$ cat src/rtl/regfile_writeback_queue.sv
// In-order write-back FIFO between the ALU/load producers and the register-file
// write port; retires one write per cycle and flags pending writes for hazard checks.
module regfile_writeback_queue #(
    parameter int DATA_WIDTH = 32,
    parameter int ADDR_WIDTH = 5,
    parameter int DEPTH      = 4
) (
    input  logic                    clk,
    input  logic                    reset,
    input  logic                    alu_valid,
    output logic                    alu_ready,
    input  logic [ADDR_WIDTH-1:0]   alu_addr,
    input  logic [DATA_WIDTH-1:0]   alu_data,
    input  logic                    mem_valid,
    output logic                    mem_ready,
    input  logic [ADDR_WIDTH-1:0]   mem_addr,
    input  logic [DATA_WIDTH-1:0]   mem_data,
    input  logic                    hold,
    output logic                    w_enable,
    output logic [ADDR_WIDTH-1:0]   data_addr,
    output logic [DATA_WIDTH-1:0]   data_in,
    input  logic [ADDR_WIDTH-1:0]   chk_addr1,
    input  logic [ADDR_WIDTH-1:0]   chk_addr2,
    output logic                    pending1,
    output logic                    pending2,
    output logic [$clog2(DEPTH):0]  count,
    output logic                    full,
    output logic                    empty
);
    localparam int PTR_W = $clog2(DEPTH);
    localparam int CNT_W = PTR_W + 1;

    logic [ADDR_WIDTH-1:0] addr_mem_r [DEPTH];
    logic [DATA_WIDTH-1:0] data_mem_r [DEPTH];
    logic [DEPTH-1:0]      valid_r;
    logic [PTR_W-1:0]      head_r;
    logic [PTR_W-1:0]      tail_r;
    logic [CNT_W-1:0]      count_r;
    logic                  w_enable_r;
    logic [ADDR_WIDTH-1:0] data_addr_r;
    logic [DATA_WIDTH-1:0] data_in_r;

    logic                  full_s;
    logic                  empty_s;
    logic                  alu_ready_s;
    logic                  mem_ready_s;
    logic                  accept_s;
    logic                  push_s;
    logic                  pop_s;
    logic [ADDR_WIDTH-1:0] push_addr_s;
    logic [DATA_WIDTH-1:0] push_data_s;
    logic                  pending1_s;
    logic                  pending2_s;

    assign full_s      = (count_r == CNT_W'(DEPTH));
    assign empty_s     = (count_r == {CNT_W{1'b0}});
    assign mem_ready_s = !full_s;
    assign alu_ready_s = !full_s && !mem_valid;

    // Source select with load priority; x0 destinations complete the handshake but are dropped
    always_comb begin
        if (mem_valid) begin
            push_addr_s = mem_addr;
            push_data_s = mem_data;
        end else begin
            push_addr_s = alu_addr;
            push_data_s = alu_data;
        end
        accept_s = (mem_valid && mem_ready_s) || (alu_valid && alu_ready_s);
        push_s   = accept_s && (push_addr_s != {ADDR_WIDTH{1'b0}});
        pop_s    = !empty_s && !hold;
    end

    // Hazard lookup: any valid queued entry or the write currently on the port
    always_comb begin
        pending1_s = 1'b0;
        pending2_s = 1'b0;
        for (int i = 0; i < DEPTH; i++) begin
            pending1_s = pending1_s | (valid_r[i] && (addr_mem_r[i] == chk_addr1));
            pending2_s = pending2_s | (valid_r[i] && (addr_mem_r[i] == chk_addr2));
        end
        pending1_s = (chk_addr1 != {ADDR_WIDTH{1'b0}}) &&
                     (pending1_s || (w_enable_r && (data_addr_r == chk_addr1)));
        pending2_s = (chk_addr2 != {ADDR_WIDTH{1'b0}}) &&
                     (pending2_s || (w_enable_r && (data_addr_r == chk_addr2)));
    end

    // FIFO storage, pointers and occupancy
    always_ff @(posedge clk) begin
        if (!reset) begin
            for (int i = 0; i < DEPTH; i++) begin
                addr_mem_r[i] <= {ADDR_WIDTH{1'b0}};
                data_mem_r[i] <= {DATA_WIDTH{1'b0}};
            end
            valid_r <= {DEPTH{1'b0}};
            head_r  <= {PTR_W{1'b0}};
            tail_r  <= {PTR_W{1'b0}};
            count_r <= {CNT_W{1'b0}};
        end else begin
            if (push_s) begin
                addr_mem_r[tail_r] <= push_addr_s;
                data_mem_r[tail_r] <= push_data_s;
                valid_r[tail_r]    <= 1'b1;
                tail_r             <= tail_r + PTR_W'(1);
            end
            if (pop_s) begin
                valid_r[head_r] <= 1'b0;
                head_r          <= head_r + PTR_W'(1);
            end
            case ({push_s, pop_s})
                2'b10:   count_r <= count_r + CNT_W'(1);
                2'b01:   count_r <= count_r - CNT_W'(1);
                default: count_r <= count_r;
            endcase
        end
    end

    // Register-file write port; address/data hold their last value when idle
    always_ff @(posedge clk) begin
        if (!reset) begin
            w_enable_r  <= 1'b0;
            data_addr_r <= {ADDR_WIDTH{1'b0}};
            data_in_r   <= {DATA_WIDTH{1'b0}};
        end else begin
            w_enable_r <= pop_s;
            if (pop_s) begin
                data_addr_r <= addr_mem_r[head_r];
                data_in_r   <= data_mem_r[head_r];
            end
        end
    end

    assign alu_ready = alu_ready_s;
    assign mem_ready = mem_ready_s;
    assign w_enable  = w_enable_r;
    assign data_addr = data_addr_r;
    assign data_in   = data_in_r;
    assign pending1  = pending1_s;
    assign pending2  = pending2_s;
    assign count     = count_r;
    assign full      = full_s;
    assign empty     = empty_s;

endmodule

$ cat config.mk
export PLATFORM = ihp-sg13g2
export DESIGN_NAME = regfile_writeback_queue
export DESIGN_NICKNAME = d
export VERILOG_FILES = /design/src/rtl/regfile_writeback_queue.sv
export SDC_FILE = /design/constraint.sdc
export NUM_CORES = 1
export LEC_CHECK = 0
export ABC_AREA = 1
export BUFFER_PORTS_ARGS = -buffer_cell sg13g2_buf_2
export CAP_MARGIN = 10
export CORE_UTILIZATION = 45
export DETAILED_ROUTE_END_ITERATION = 10
export PLACE_DENSITY_LB_ADDON = 0.1
export SLEW_MARGIN = 20
export SYNTH_ARGS = -nofsm -noshare
export SYNTH_HDL_FRONTEND = slang
export SYNTH_SLANG_ARGS = --single-unit
$ cat constraint.sdc
create_clock -name clk -period 3.26 [get_ports clk]
set_input_delay 0.652 -clock clk [delete_from_list [all_inputs] [get_ports clk]]
set_output_delay 0.652 -clock clk [all_outputs]
set_load 0.1 [all_outputs]
==> qor.csv <==
metric,value,unit
CTS H-tree depth,5,
P&R area growth vs syn,21.1,%
Residual DRC,0,
Setup crit end,pending1,
number of global-route vias before repair,9291,
max-fanout violation count,1,
largest net degree at the start of global routing,17,
drt first pass iters,4,
clock tree sinks,197,
final setup vio count,0,
Max Cap Viol,0,
Max IR drop VDD,0.0116,V
reg2reg setup slack,1.36,ns
die height,238,um
failing checks,max-fanout violations,
Die ar.,56700,sq um
post-CTS sizing,0,
Tightest Hold Check Type,reg -> reg,
Final nets,1604,
Netlist cell types,33,
Fill cells,2335,
f_max,0.442,GHz
number of cells on the worst reg-to-reg path,8,
DRT iter0 DRCs,453,
"top cells by area, synth","dfrbpq_1 52%, nand3_1 8.9%, o21ai_1 7.7%",
Worst Path Max Fanout,7,
via count,8775,
required time worst endpoint,2.61,ns
area occupied by multi-input gates,7450,sq um
Worst R2R Start,count[0],
first-pass GRT wire length,62600,um
Worst-path clk slew,0.03,ns
initial antenna violation count,0,
vias per cell,5.78,
port bufs,135,
RePlAce Congestion,0.517,
Initial Util,45.7,%
synthesized area,18600,sq um
Pwr Density,344,nW/um^2
critical path startpoint category,input pin,
CTS buffer count,49,
crit path DAT,1.61,ns
register area,9650,sq um
Max Slew Vio Count,0,
fraction of layout cells with a size suffix above 1,15.7,%
Well Taps,0,
setup bufs post-CTS,0,
CP startpoint,chk_addr1[2],
ant diodes,0,
outcome,"finished, violations left",
DP Area,20900,sq um
Slew Limit Headroom,74.2,%
min Tclk post-route,2.26,ns
Least-Margin Pin Slew,0.648,ns
reg2reg end,data_mem_r[0][20],
I/O pin count,136,
worst-skew pair later-pin latency,0.38,ns
sequential area share after synthesis,52.0,%
post-route cell area,22500,sq um
RSZ-0062 raised after global routing,false,
Crit Path Category,in -> out,
hold buffers post-CTS,0,
Rows,53,
die width,238,um
Post-Syn Instances,1110,
Routed Antenna Nets,0,
synthesized flop and latch total,197,
Synth top area share,52.0,%
root buf cell,buf_8,
mean post-synth cell area,16.7,sq um
most frequent cells in the layout,"197 x dfrbpq_1, 197 x tiehi, 181 x nand3_1",
Clock Path Buffers,3,
Fin. Hold Viols,0,
GRT Total Usage,9.35,%
Post-DP HPWL,31100,um
setup_tns,0,ns
Synth area leader,dfrbpq_1,
Synth Flop Type,dfrbpq_1,
Worst Clk Skew,0.0103,ns
DRT Wirelength,40400,um
Synth Warn #,1,
power after layout,7.72,mW
CTS tree,built,
Leak,1230,nW
fin crit share,69.4,%
GR Overflow Total,0,
core area,40600,sq um
Routed WL per cell,26.6,um
Worst Setup End Kind,output port,
[cell families (layout without fill, tap and decap cells)]
logic type             after synthesis  in the layout  synth area share, %
AO/OA/AOI/OAI                      303            303                 15.8
XOR/XNOR                            21             21                 1.64
buffers and inverters              145            357                 7.78
flip-flops                         197            197                 52.0
multiplexers                        31             31                 3.03
other                                1            197               0.0391
AND/OR/NAND/NOR                    412            412                 19.7
[metal layers]
metal | wire [um] | GRT usage (%) | share of wire (%)
Metal3 | 18000 | 15.1 | 44
Metal5 | 0 | 0 | 0
Metal2 | 21400 | 23.1 | 53
Metal4 | 1060 | 0.0837 | 2.6
[how the worst min path moves through the flow]
stage	startpoint	endpoint	slack [ns]	cells past startpoint
after floorplan	data_mem_r[2][10]	data_mem_r[2][10]	0.27	2
after global placement	data_mem_r[3][17]	data_mem_r[3][17]	0.28	2
after detailed placement	data_mem_r[2][15]	data_mem_r[2][15]	0.28	2
after CTS	data_mem_r[2][15]	data_mem_r[2][15]	0.29	2
after global routing	data_mem_r[2][30]	data_mem_r[2][30]	0.30	2
final	data_mem_r[3][24]	data_mem_r[3][24]	0.29	2
[registers in the layout, indices dropped and copies added (netlist names)]
register / flops
data_mem_r: 128
count: 3
valid_r: 4
data_in: 32
addr_mem_r: 20
w_enable: 1
tail_r: 2
head_r: 2
data_addr: 5
[report_power, final]
group / internal [mW] / switching (mW) / total, mW
registers: 3.70 / 0.131 / 3.83
clock network: 1.46 / 0.756 / 2.22
logic: 0.399 / 1.27 / 1.67
[critical path: stages]
cell,delay [ns]
buf_2,0.08
inv_1,0.14
nor2_1,0.07
nor4_1,0.15
nand4_1,0.12
and2_1,0.10
a21oi_1,0.08
buf_2,0.23
[metrics by stage]
| step | util, % | hold WS, ns | instances | worst slack (ns) |
|---|---|---|---|---|
| 2_1_floorplan | - | 0.269 | 1306 | 0.794 |
| 3_3_place_gp | 51.6 | 0.282 | 1464 | 0.731 |
| 3_5_place_dp | 51.6 | 0.285 | 1464 | 0.653 |
| 4_1_cts | 55.3 | 0.294 | 1518 | 1.01 |
| 5_1_grt | 55.3 | 0.302 | 1518 | 0.889 |
| 6_report | 55.3 | 0.293 | 1518 | 0.996 |
[synthesized netlist by cell type (8+ instances only)]
cell type / number
dfrbpq_1: 197
nand3_1: 181
o21ai_1: 158
nand2_1: 95
a22oi_1: 85
buf_1: 56
a21oi_1: 55
inv_1: 42
and2_1: 38
nand2_2: 37
mux2_1: 31
buf_8: 19
nor2_1: 19
buf_4: 12
xnor2_1: 12
buf_2: 11
nand4_1: 10
xor2_1: 9
nor2_2: 8
[area by class of cell]
cell class              count  share of cell area, %
flip-flops and latches    197                   43.0
multi-input cells         767                   33.2
repair buffers            257                   9.47
clock buffers              49                   6.70
tie cells                 197                   6.37
inverters                  46                   1.20
clock inverters             5                  0.121
(Power assumes the default switching activity.)
